[src/rtl/rf_wr_arbiter.sv]
// Register-file write-port arbiter: the W stage has priority, and a starvation counter
// forces a one-cycle W stall so the long-latency unit (LU) gets the port.
module rf_wr_arbiter #(
  parameter int unsigned N_BITS       = 32,
  parameter int unsigned ADDR_BITS    = 5,
  parameter int unsigned STARVE_LIMIT = 4
) (
  input  logic                 clk,
  input  logic                 rst_n,
  input  logic                 w_vld,
  input  logic                 w_wen,
  input  logic [ADDR_BITS-1:0] w_waddr,
  input  logic [N_BITS-1:0]    w_wdata,
  output logic                 w_stall,
  input  logic                 lu_req,
  input  logic [ADDR_BITS-1:0] lu_waddr,
  input  logic [N_BITS-1:0]    lu_wdata,
  output logic                 lu_gnt,
  output logic                 rf_wen,
  output logic [ADDR_BITS-1:0] rf_waddr,
  output logic [N_BITS-1:0]    rf_wdata
);

  localparam int unsigned CNT_W = $clog2(STARVE_LIMIT + 1);

  typedef enum logic {
    PIPE  = 1'b0,
    FORCE = 1'b1
  } state_e;

  state_e                 state_q, state_d;
  logic [CNT_W-1:0]       cnt_q, cnt_d, cnt_inc;
  logic                   w_act;
  logic                   sel_w, sel_lu;
  logic [ADDR_BITS-1:0]   sel_addr;
  logic [N_BITS-1:0]      sel_data;
  logic                   rf_wen_q, rf_wen_d;
  logic [ADDR_BITS-1:0]   rf_waddr_q, rf_waddr_d;
  logic [N_BITS-1:0]      rf_wdata_q, rf_wdata_d;

  // Writes to x0 never occupy the port.
  assign w_act = w_vld && w_wen && (w_waddr != '0);

  always_comb begin
    state_d = PIPE;
    cnt_d   = '0;
    cnt_inc = cnt_q + 1'b1;
    lu_gnt  = 1'b0;
    sel_w   = 1'b0;
    sel_lu  = 1'b0;
    case (state_q)
      PIPE: begin
        lu_gnt = lu_req && !w_act;
        sel_w  = w_act;
        sel_lu = lu_req && !w_act;
        // A denied LU request counts toward starvation; any grant or withdrawal clears it.
        if (lu_req && w_act) begin
          if (cnt_inc == CNT_W'(STARVE_LIMIT)) begin
            state_d = FORCE;
          end else begin
            cnt_d = cnt_inc;
          end
        end
      end
      FORCE: begin
        lu_gnt = lu_req;
        sel_lu = lu_req;
      end
      default: ;
    endcase
  end

  always_comb begin
    sel_addr   = sel_w ? w_waddr : lu_waddr;
    sel_data   = sel_w ? w_wdata : lu_wdata;
    rf_wen_d   = (sel_w || sel_lu) && (sel_addr != '0);
    rf_waddr_d = rf_waddr_q;
    rf_wdata_d = rf_wdata_q;
    if (sel_w || sel_lu) begin
      rf_waddr_d = sel_addr;
      rf_wdata_d = sel_data;
    end
  end

  always_ff @(posedge clk or negedge rst_n) begin
    if (!rst_n) begin
      state_q    <= PIPE;
      cnt_q      <= '0;
      rf_wen_q   <= 1'b0;
      rf_waddr_q <= '0;
      rf_wdata_q <= '0;
    end else begin
      state_q    <= state_d;
      cnt_q      <= cnt_d;
      rf_wen_q   <= rf_wen_d;
      rf_waddr_q <= rf_waddr_d;
      rf_wdata_q <= rf_wdata_d;
    end
  end

  // Pure state decode keeps the stall free of any input-to-output path.
  assign w_stall  = (state_q == FORCE);
  assign rf_wen   = rf_wen_q;
  assign rf_waddr = rf_waddr_q;
  assign rf_wdata = rf_wdata_q;

endmodule

[config.mk]
export PLATFORM = ihp-sg13g2
export DESIGN_NAME = rf_wr_arbiter
export DESIGN_NICKNAME = d
export VERILOG_FILES = /design/src/rtl/rf_wr_arbiter.sv
export SDC_FILE = /design/constraint.sdc
export NUM_CORES = 1
export LEC_CHECK = 0
export ABC_AREA = 1
export BUFFER_PORTS_ARGS = -buffer_cell sg13g2_buf_4
export CORE_ASPECT_RATIO = 1.1
export CORE_UTILIZATION = 42
export DETAILED_ROUTE_END_ITERATION = 12
export PLACE_DENSITY = 0.8
export RECOVER_POWER = 50
export SYNTH_ARGS = -nofsm -noshare
export SYNTH_HDL_FRONTEND = slang
export SYNTH_SLANG_ARGS = --single-unit
[constraint.sdc]
create_clock -name clk -period 1.1 [get_ports clk]
set_input_delay 0.22 -clock clk [delete_from_list [all_inputs] [get_ports clk]]
set_output_delay 0.22 -clock clk [all_outputs]
set_load 0.03 [all_outputs]
==> report_table.html, run 1 <==
<table>
<tr><th>Metric</th><th>Value</th></tr>
<tr><th colspan="2">Die</th></tr>
<tr><td>Starting utilization of the core area</td><td>a little over two fifths</td></tr>
<tr><td>Die Wd</td><td>about 120 um</td></tr>
<tr><td>Cell row count</td><td>25</td></tr>
<tr><td>Height of the die</td><td>132.9 um</td></tr>
<tr><td>Core area</td><td>8346 um2</td></tr>
<tr><td>Tapcells inserted</td><td>0</td></tr>
<tr><td>Die Area</td><td>16470 um2</td></tr>
<tr><td>Number of top-level pins</td><td>roughly 120</td></tr>
<tr><th colspan="2">Global routing</th></tr>
<tr><td>Number of global-route vias before repair</td><td>about 2100</td></tr>
<tr><td>Remaining global-route overflow</td><td>0</td></tr>
<tr><td>Global-route usage over all layers</td><td>8.092%</td></tr>
<tr><td>Pin count of the biggest net entering global routing</td><td>9</td></tr>
<tr><td>First-pass GRT wire length</td><td>roughly 14 mm</td></tr>
<tr><td>Number of antenna violations at the first check in global routing</td><td>0</td></tr>
<tr><th colspan="2">Critical path</th></tr>
<tr><td>Family with the most delay on the worst path</td><td>simple AND/OR/NAND/NOR gates</td></tr>
<tr><td>Endpoint class of the critical path</td><td>output pin</td></tr>
<tr><td>Start of the worst register-to-register path</td><td>w_stall</td></tr>
<tr><td>Critical path class</td><td>register to output pin</td></tr>
<tr><td>Count of buffer and inverter cells on the critical path</td><td>2</td></tr>
<tr><td>Worst-path maximum fanout</td><td>4</td></tr>
<tr><td>Worst R2R End</td><td>rf_wdata[19]</td></tr>
<tr><td>Slack of the worst reg-to-reg path</td><td>80 ps</td></tr>
<tr><td>Cells along the critical path</td><td>nand2b_1 -&gt; nor2b_2 -&gt; nand2_2 -&gt; inv_4 -&gt; nor2_2 -&gt; buf_8</td></tr>
<tr><td>Worst path max stage delay</td><td>approximately 180 ps</td></tr>
<tr><td>Max stage delay cell, worst path</td><td>sg13g2_dfrbpq_1</td></tr>
<tr><td>Stages on the worst setup path</td><td>6</td></tr>
<tr><td>Length in cells of the worst reg-to-reg path</td><td>10</td></tr>
<tr><td>Startpoint class of the critical path</td><td>register</td></tr>
<tr><td>Critical path data arrival time</td><td>830 ps</td></tr>
<tr><td>Data required time of the critical path</td><td>880 ps</td></tr>
<tr><th colspan="2">Layout</th></tr>
<tr><td>Fill cell instance count of the final layout</td><td>roughly 430</td></tr>
<tr><td>Antenna diode count</td><td>0</td></tr>
<tr><td>Net count reported at finish</td><td>approximately 450</td></tr>
<tr><td>Area growth, synth to finish</td><td>55.24%</td></tr>
<tr><td>Util after Layout</td><td>about two thirds</td></tr>
<tr><td>Share of layout cells above drive strength 1</td><td>between 40% and 50%</td></tr>
<tr><th colspan="2">Detailed routing</th></tr>
<tr><td>Detail-routed via count per cell</td><td>around 5.1</td></tr>
<tr><td>Remaining antenna violation count after routing</td><td>0</td></tr>
<tr><td>Length of routed Metal3 wiring</td><td>between 4 and 5 mm</td></tr>
<tr><td>Number of vias after detailed routing</td><td>1929</td></tr>
<tr><td>First-pass iteration count of the detailed router</td><td>4</td></tr>
<tr><td>DRC Markers</td><td>0</td></tr>
<tr><td>Total wire length</td><td>between 9 and 10 mm</td></tr>
<tr><td>Metal4 routed WL</td><td>~140 um</td></tr>
<tr><td>Routed length on Metal2</td><td>just over 5 mm</td></tr>
<tr><td>Violation count after the first detailed-routing iteration</td><td>99</td></tr>
<tr><td>Average wire per standard cell</td><td>25.19 um</td></tr>
<tr><th colspan="2">Place</th></tr>
<tr><td>GPL Wtd Cong</td><td>between 0.5 and 0.6</td></tr>
<tr><td>Detail Placement HPWL</td><td>between 8 and 9 mm</td></tr>
<tr><td>Count of input and output buffers</td><td>~120</td></tr>
<tr><th colspan="2">Power</th></tr>
<tr><td>Max IR drop VDD</td><td>between 10 and 15 mV</td></tr>
<tr><td>Overall power after layout</td><td>3.697 mW</td></tr>
<tr><td>Comb power frac</td><td>about 20%</td></tr>
<tr><td>Power density normalized to cell area</td><td>651.4 nW/um2</td></tr>
<tr><td>Power dissipated by switching net loads</td><td>~0.79 mW</td></tr>
<tr><td>Clock network fraction of design power</td><td>18.2%</td></tr>
<tr><td>Share of total power consumed by net switching</td><td>21.39%</td></tr>
<tr><td>Leak Pwr</td><td>roughly 210 nW</td></tr>
<tr><td>Sequential group share of total power</td><td>approximately 62%</td></tr>
<tr><td>Power Internal</td><td>2.906 mW</td></tr>
<tr><th colspan="2">Yosys</th></tr>
<tr><td>Synthesized cell area</td><td>3656 um2</td></tr>
<tr><td>Net count after synthesis</td><td>~300</td></tr>
<tr><td>Number of synthesis warnings</td><td>1</td></tr>
<tr><td>Seq cells post-synth</td><td>42</td></tr>
<tr><td>Fraction of the yosys area taken by sequential cells</td><td>about 56%</td></tr>
<tr><td>Post-synthesis average cell area</td><td>approximately 16 um2</td></tr>
<tr><td>Gate count after technology mapping</td><td>222</td></tr>
<tr><td>Primary flip-flop cell chosen by synthesis mapping</td><td>sg13g2_dfrbpq_1</td></tr>
<tr><td>Number of distinct library cells after synthesis</td><td>21</td></tr>
<tr><th colspan="2">Run</th></tr>
<tr><td>MaxCap Viol Count</td><td>0</td></tr>
<tr><th colspan="2">STA</th></tr>
<tr><td>Max-slew violation total from the final report</td><td>0</td></tr>
<tr><td>Remaining max-slew budget at the tightest pin</td><td>~91%</td></tr>
<tr><td>Final cycle utilization of the critical path</td><td>95.16%</td></tr>
<tr><td>Setup repair after global routing missed its margin</td><td>true</td></tr>
<tr><td>Clock tree skew after final layout</td><td>about 4.5 ps</td></tr>
<tr><td>Final sum of negative setup slack</td><td>0 ps</td></tr>
<tr><td>Total of endpoints with negative setup slack in the final report</td><td>0</td></tr>
<tr><td>Number of max-fanout violations in the final report</td><td>0</td></tr>
<tr><td>Fmax</td><td>between 900 and 1000 MHz</td></tr>
<tr><td>Final min period</td><td>approximately 1000 ps</td></tr>
<tr><td>Final Hold Viols</td><td>0</td></tr>
<tr><td>Tightest Pin Transition</td><td>about 230 ps</td></tr>
<tr><th colspan="2">Min path</th></tr>
<tr><td>Worst min-delay path class</td><td>primary input to register</td></tr>
<tr><td>Instance count along the most critical hold path</td><td>3</td></tr>
<tr><td>Hold wc startpoint</td><td>lu_wdata[27]</td></tr>
<tr><td>Endpoint of the worst hold path</td><td>rf_wdata[27]</td></tr>
<tr><th colspan="2">Clocking</th></tr>
<tr><td>Worst-skew pair later-pin latency</td><td>roughly 230 ps</td></tr>
<tr><td>Total clock sinks</td><td>42</td></tr>
<tr><td>TritonCTS clock tree</td><td>done</td></tr>
<tr><td>H-tree lvl count</td><td>3</td></tr>
<tr><td>Root Buffer Master</td><td>sg13g2_buf_4</td></tr>
<tr><td>Worst-path clk slew</td><td>roughly 50 ps</td></tr>
<tr><td>Cts bufs inserted</td><td>9</td></tr>
<tr><td>CTS max path bufs</td><td>2</td></tr>
<tr><th colspan="2">Status</th></tr>
<tr><td>Run status</td><td>completed</td></tr>
</table>
==> synthesized netlist by cell type (all sizes together) (2+ instances only) <==
library cell | count | share of area, %
nor2b | 3 | 0.84
nor2 | 8 | 2.0
nand2b | 2 | 0.50
nor3 | 2 | 0.50
buf | 9 | 3.2
mux2 | 2 | 0.99
nand2 | 89 | 20
dfrbpq | 42 | 56
inv | 16 | 2.7
a22oi | 7 | 2.1
nand3 | 29 | 7.2
o21ai | 10 | 2.5
==> worst min-delay path, cell delays in order <==
cell and delay, ps:
sg13g2_buf_4 60, sg13g2_nand2_1 30, sg13g2_nand3_1 50
==> worst max path at each step <==
stage / start / end / slack, ps
after floorplan: w_waddr[1] / rf_waddr[0] / 30
after global placement: w_waddr[1] / rf_wdata[23] / 40
after detailed placement: w_waddr[1] / rf_wdata[23] / -30
after CTS: w_stall / lu_gnt / 40
after global routing: w_stall / lu_gnt / -20
final: w_stall / lu_gnt / 50
==> routing by layer <==
| metal | up-vias | GRT usage [%] | share of wire, % |
|---|---|---|---|
| Metal1 | 1057 | - | - |
| Metal2 | 854 | 20.61 | 54 |
| Metal3 | 18 | 12.65 | 45 |
| Metal4 | 0 | 0.2023 | 1.4 |
| Metal5 | - | 0 | 0 |
==> power groups by stage <==
| stage | registers (mW) | logic (mW) | clock network (mW) |
|---|---|---|---|
| floorplan | 2.45 | 0.176 | 0 |
| global placement | 2.32 | 0.765 | 0 |
| detailed placement | 2.32 | 0.779 | 0 |
| CTS | 2.30 | 0.783 | 0.685 |
| global route | 2.30 | 0.784 | 0.752 |
| finish | 2.29 | 0.731 | 0.674 |
==> layout make-up <==
cell class,instances,area (um2),share of cell area (%)
clock buffers,9,130.6,2.302
flip-flops and latches,42,2058,36.25
multi-input cells,155,1393,24.55
clock inverters,6,32.66,0.5754
inverters,16,97.98,1.726
repair buffers,148,1963,34.59
==> cell usage in the layout (no fill, tap or decap), drive strengths merged <==
| master | netlist | final |
|---|---|---|
| a21oi | 1 | 1 |
| a22oi | 7 | 7 |
| and2 | 1 | 1 |
| and3 | 1 | 1 |
| buf | 9 | 157 |
| dfrbpq | 42 | 42 |
| inv | 16 | 22 |
| mux2 | 2 | 2 |
| nand2 | 89 | 89 |
| nand2b | 2 | 2 |
| nand3 | 29 | 29 |
| nor2 | 8 | 8 |
| nor2b | 3 | 3 |
| nor3 | 2 | 2 |
| o21ai | 10 | 10 |
==> metrics by stage <==
stage,cells,area [um2],setup WS (ps),hold slack [ps]
2_1_floorplan,222,3658,33.23,234.2
3_3_place_gp,358,5612,41.11,238.1
3_5_place_dp,358,5612,-30.07,251.9
4_1_cts,376,5797,37.60,162.3
5_1_grt,376,5675,-18.48,144.9
6_report,376,5675,53.24,165.8
==> registers in the layout, indices dropped and copies added (netlist names) <==
signal and cells:
w_stall 1, rf_waddr 5, cnt_q 3, rf_wdata 32, rf_wen 1
==> logic make-up (layout without fill, tap and decap cells) <==
group                  after synthesis  count (layout)  synth area share [%]
DFF                                 42              42                 56.28
muxes                                2               2                0.9926
and+or+nand+nor                    135             135                 32.06
AOI/OAI and AO/OA                   18              18                 4.807
buffers and inverters               25             179                 5.857
==> timing repair <==
action / 4_1_cts / 5_1_grt
resized for setup: 0 / 7
setup buffers: 4 / 1
pin swaps: 2 / 1
hold buffers: 0 / 0
hold endpoints to repair: 0 / 0
setup endpoints to repair: 1 / 19
Power figures use the tool's default switching activity.
==> run 2: changes to the inputs <==
--- a/config.mk
+++ b/config.mk
@@ -10,7 +10,8 @@
 export CORE_ASPECT_RATIO = 1.1
 export CORE_UTILIZATION = 42
 export DETAILED_ROUTE_END_ITERATION = 12
-export PLACE_DENSITY = 0.8
+export MAX_ROUTING_LAYER = Metal4
+export PLACE_DENSITY = 0.78
 export RECOVER_POWER = 50
 export SYNTH_ARGS = -nofsm -noshare
 export SYNTH_HDL_FRONTEND = slang
==> run 2 against run 1 <==
Against the previous run: sequential cell count is the same; clock-buffer cell count is the same; combinational power grew 0.7%; die area is the same; core utilization grew 0.74 points; critical endpoint unchanged; highest routed layer unchanged.
==> report_table.html, run 2 (synthesis results as in run 1) <==
<table>
<tr><th>Metric</th><th>Value</th></tr>
<tr><th colspan="2">Layout</th></tr>
<tr><td>Number of flip-flops in the largest register</td><td>32 (unchanged)</td></tr>
<tr><td>Net count reported at finish</td><td>454 (+0.67%)</td></tr>
<tr><td>Share of layout cells above drive strength 1</td><td>41.69% (-1.1 points)</td></tr>
<tr><td>Highest-count cells in the layout ignoring fill and taps</td><td>106 x sg13g2_buf_4, 61 x sg13g2_nand2_1, 42 x sg13g2_dfrbpq_1, 37 x sg13g2_buf_1, 29 x sg13g2_nand3_1</td></tr>
<tr><td>Antenna diode count</td><td>0 (unchanged)</td></tr>
<tr><td>Area of all placed cells without fillers</td><td>5737 um2 (+1.1%)</td></tr>
<tr><td>Most common cell after layout, fill and taps aside</td><td>sg13g2_buf_4</td></tr>
<tr><td>Area growth, synth to finish</td><td>56.92%</td></tr>
<tr><td>Fill cell instance count of the final layout</td><td>426 (-0.47%)</td></tr>
<tr><th colspan="2">Power</th></tr>
<tr><td>Power density normalized to cell area</td><td>642.3 nW/um2 (-1.4%)</td></tr>
<tr><td>Max IR drop VDD</td><td>6.350 mV (-41%)</td></tr>
<tr><td>Leak Pwr</td><td>212.5 nW (-0.84%)</td></tr>
<tr><th colspan="2">Die</th></tr>
<tr><td>Die Wd</td><td>124.0 um (unchanged)</td></tr>
<tr><td>Cell row count</td><td>25 (unchanged)</td></tr>
<tr><td>Core area</td><td>8346 um2 (unchanged)</td></tr>
<tr><td>Die Area</td><td>16470 um2 (unchanged)</td></tr>
<tr><td>Height of the die</td><td>132.9 um (unchanged)</td></tr>
<tr><td>Starting utilization of the core area</td><td>43.80% (unchanged)</td></tr>
<tr><td>Number of top-level pins</td><td>119 (unchanged)</td></tr>
<tr><td>Tapcells inserted</td><td>0 (unchanged)</td></tr>
<tr><th colspan="2">Global routing</th></tr>
<tr><td>Remaining global-route overflow</td><td>0 (unchanged)</td></tr>
<tr><td>Number of antenna violations at the first check in global routing</td><td>0 (unchanged)</td></tr>
<tr><td>Global-route usage over all layers</td><td>10.84% (+2.7 points)</td></tr>
<tr><td>First-pass GRT wire length</td><td>13.99 mm (-3.0%)</td></tr>
<tr><td>Number of global-route vias before repair</td><td>2073 (-0.43%)</td></tr>
<tr><td>Pin count of the biggest net entering global routing</td><td>9 (unchanged)</td></tr>
<tr><th colspan="2">Critical path</th></tr>
<tr><td>Startpoint class of the critical path</td><td>register</td></tr>
<tr><td>Count of buffer and inverter cells on the critical path</td><td>2 (unchanged)</td></tr>
<tr><td>Worst R2R End</td><td>rf_wdata[30]</td></tr>
<tr><td>Worst-path maximum fanout</td><td>4 (unchanged)</td></tr>
<tr><td>Cells along the critical path</td><td>nand2b_1 -&gt; nor2b_2 -&gt; nand2_2 -&gt; inv_4 -&gt; nor2_2 -&gt; buf_8</td></tr>
<tr><td>Family with the most delay on the worst path</td><td>simple AND/OR/NAND/NOR gates</td></tr>
<tr><td>Worst path max stage delay</td><td>190 ps (about the same)</td></tr>
<tr><td>Data required time of the critical path</td><td>880 ps (about the same)</td></tr>
<tr><td>Slack of the worst reg-to-reg path</td><td>110 ps (+30 ps)</td></tr>
<tr><td>Critical path class</td><td>register to output pin</td></tr>
<tr><td>Max stage delay cell, worst path</td><td>sg13g2_dfrbpq_1</td></tr>
<tr><td>Critical path data arrival time</td><td>830 ps (about the same)</td></tr>
<tr><td>Length in cells of the worst reg-to-reg path</td><td>10 (unchanged)</td></tr>
<tr><td>Start of the worst register-to-register path</td><td>w_stall</td></tr>
<tr><td>Endpoint class of the critical path</td><td>output pin</td></tr>
<tr><th colspan="2">Place</th></tr>
<tr><td>Detail Placement HPWL</td><td>7.895 mm (-2.2%)</td></tr>
<tr><td>Area post-placement</td><td>5685 um2 (+1.3%)</td></tr>
<tr><td>Count of input and output buffers</td><td>118 (unchanged)</td></tr>
<tr><td>GPL Wtd Cong</td><td>0.6962 (+24%)</td></tr>
<tr><th colspan="2">Detailed routing</th></tr>
<tr><td>Number of vias after detailed routing</td><td>1876 (-2.7%)</td></tr>
<tr><td>Metal4 routed WL</td><td>121 um (-11%)</td></tr>
<tr><td>Violation count after the first detailed-routing iteration</td><td>74 (-25%)</td></tr>
<tr><td>Average wire per standard cell</td><td>23.88 um (-5.2%)</td></tr>
<tr><td>Routed length on Metal2</td><td>4.917 mm (-3.8%)</td></tr>
<tr><td>Length of routed Metal3 wiring</td><td>4.013 mm (-5.0%)</td></tr>
<tr><td>Highest metal layer with signal wires</td><td>Metal4</td></tr>
<tr><td>Total wire length</td><td>9.051 mm (-4.4%)</td></tr>
<tr><td>Detail-routed via count per cell</td><td>4.950 (-3.5%)</td></tr>
<tr><td>Remaining antenna violation count after routing</td><td>0 (unchanged)</td></tr>
<tr><td>First-pass iteration count of the detailed router</td><td>4 (unchanged)</td></tr>
<tr><td>DRC Markers</td><td>0 (unchanged)</td></tr>
<tr><th colspan="2">Clocking</th></tr>
<tr><td>Root Buffer Master</td><td>sg13g2_buf_4</td></tr>
<tr><td>H-tree lvl count</td><td>3 (unchanged)</td></tr>
<tr><td>CTS max path bufs</td><td>2 (unchanged)</td></tr>
<tr><td>Cts bufs inserted</td><td>9 (unchanged)</td></tr>
<tr><td>Total clock sinks</td><td>42 (unchanged)</td></tr>
<tr><td>Number of hold buffers added after CTS</td><td>0 (unchanged)</td></tr>
<tr><td>TritonCTS clock tree</td><td>done</td></tr>
<tr><td>Worst-skew pair later-pin latency</td><td>220 ps (about the same)</td></tr>
<tr><td>Worst-path clk slew</td><td>40 ps (about the same)</td></tr>
<tr><th colspan="2">STA</th></tr>
<tr><td>Fmax</td><td>953.0 MHz (-0.24%)</td></tr>
<tr><td>Tightest Pin Transition</td><td>203.8 ps (-27.60 ps)</td></tr>
<tr><td>Final cycle utilization of the critical path</td><td>95.39% (+0.23 points)</td></tr>
<tr><td>Total of endpoints with negative setup slack in the final report</td><td>0 (unchanged)</td></tr>
<tr><td>Max-slew violation total from the final report</td><td>0 (unchanged)</td></tr>
<tr><td>Setup repair after global routing missed its margin</td><td>true</td></tr>
<tr><td>Clock tree skew after final layout</td><td>3.592 ps (-0.9277 ps)</td></tr>
<tr><td>Final Hold Viols</td><td>0 (unchanged)</td></tr>
<tr><td>Final min period</td><td>1049 ps (+2.527 ps)</td></tr>
<tr><td>Fin Hold WS</td><td>178.4 ps (+12.60 ps)</td></tr>
<tr><td>Final sum of negative setup slack</td><td>0 ps (unchanged)</td></tr>
<tr><td>Remaining max-slew budget at the tightest pin</td><td>91.87% (+1.1 points)</td></tr>
<tr><td>Number of max-fanout violations in the final report</td><td>0 (unchanged)</td></tr>
<tr><th colspan="2">Min path</th></tr>
<tr><td>Hold wc startpoint</td><td>lu_wdata[19]</td></tr>
<tr><td>Worst min-delay path class</td><td>primary input to register</td></tr>
<tr><td>Instance count along the most critical hold path</td><td>3 (unchanged)</td></tr>
<tr><td>Endpoint of the worst hold path</td><td>rf_wdata[19]</td></tr>
<tr><th colspan="2">Status</th></tr>
<tr><td>Run status</td><td>completed</td></tr>
<tr><th colspan="2">Run</th></tr>
<tr><td>MaxCap Viol Count</td><td>0 (unchanged)</td></tr>
</table>
==> run 2: per-layer routing <==
layer | vias to the layer above | GRT usage [%]
Metal4 | 0 | 0
Metal1 | 1062 | -
Metal3 | 14 | 12.18
Metal2 | 800 | 19.86
Metal5 | - | -
==> run 2: power breakdown <==
part | internal (mW) | switching [mW]
logic | 0.368 | 0.368
registers | 2.23 | 0.0613
clock network | 0.317 | 0.342
==> run 2: final cells by class <==
class | count | area [um2] | share of cell area (%)
Multi-Input combinational cell | 155 | 1384 | 24.13
Clock inverter | 6 | 32.66 | 0.5693
Inverter | 16 | 97.98 | 1.708
Timing Repair Buffer | 151 | 2034 | 35.45
Clock buffer | 9 | 130.6 | 2.277
Sequential cell | 42 | 2058 | 35.86
==> run 2: how the worst max path moves through the flow <==
stage | startpoint | to | slack, ps | depth (start not counted)
global route | w_stall | lu_gnt | -20 | 6
detailed placement | w_waddr[1] | rf_wdata[31] | -20 | 10
global placement | w_waddr[1] | rf_wen | 30 | 10
finish | w_stall | lu_gnt | 50 | 6
CTS | w_stall | lu_gnt | 20 | 6
floorplan | w_waddr[1] | rf_waddr[0] | 30 | 8
==> run 2: worst min-delay path: stages <==
cell and delay [ps]:
sg13g2_buf_4 60, sg13g2_nand2_1 30, sg13g2_nand3_1 50
==> run 2: through the flow <==
| stage | utilization [%] | setup WS, ps | cells | total power [mW] |
|---|---|---|---|---|
| 2_1_floorplan | - | 33.23 | 222 | 2.629 |
| 3_5_place_dp | 68.11 | -18.68 | 360 | 3.109 |
| 3_3_place_gp | 68.11 | 31.29 | 360 | 3.097 |
| 6_report | 68.74 | 50.72 | 379 | 3.685 |
| 4_1_cts | 70.07 | 19.52 | 375 | 3.763 |
| 5_1_grt | 68.74 | -19.52 | 379 | 3.836 |
==> run 2: what timing repair did <==
action,4_1_cts,5_1_grt
gates resized for setup,0,1
setup buffers,0,4
endpoints found under the setup margin,0,2
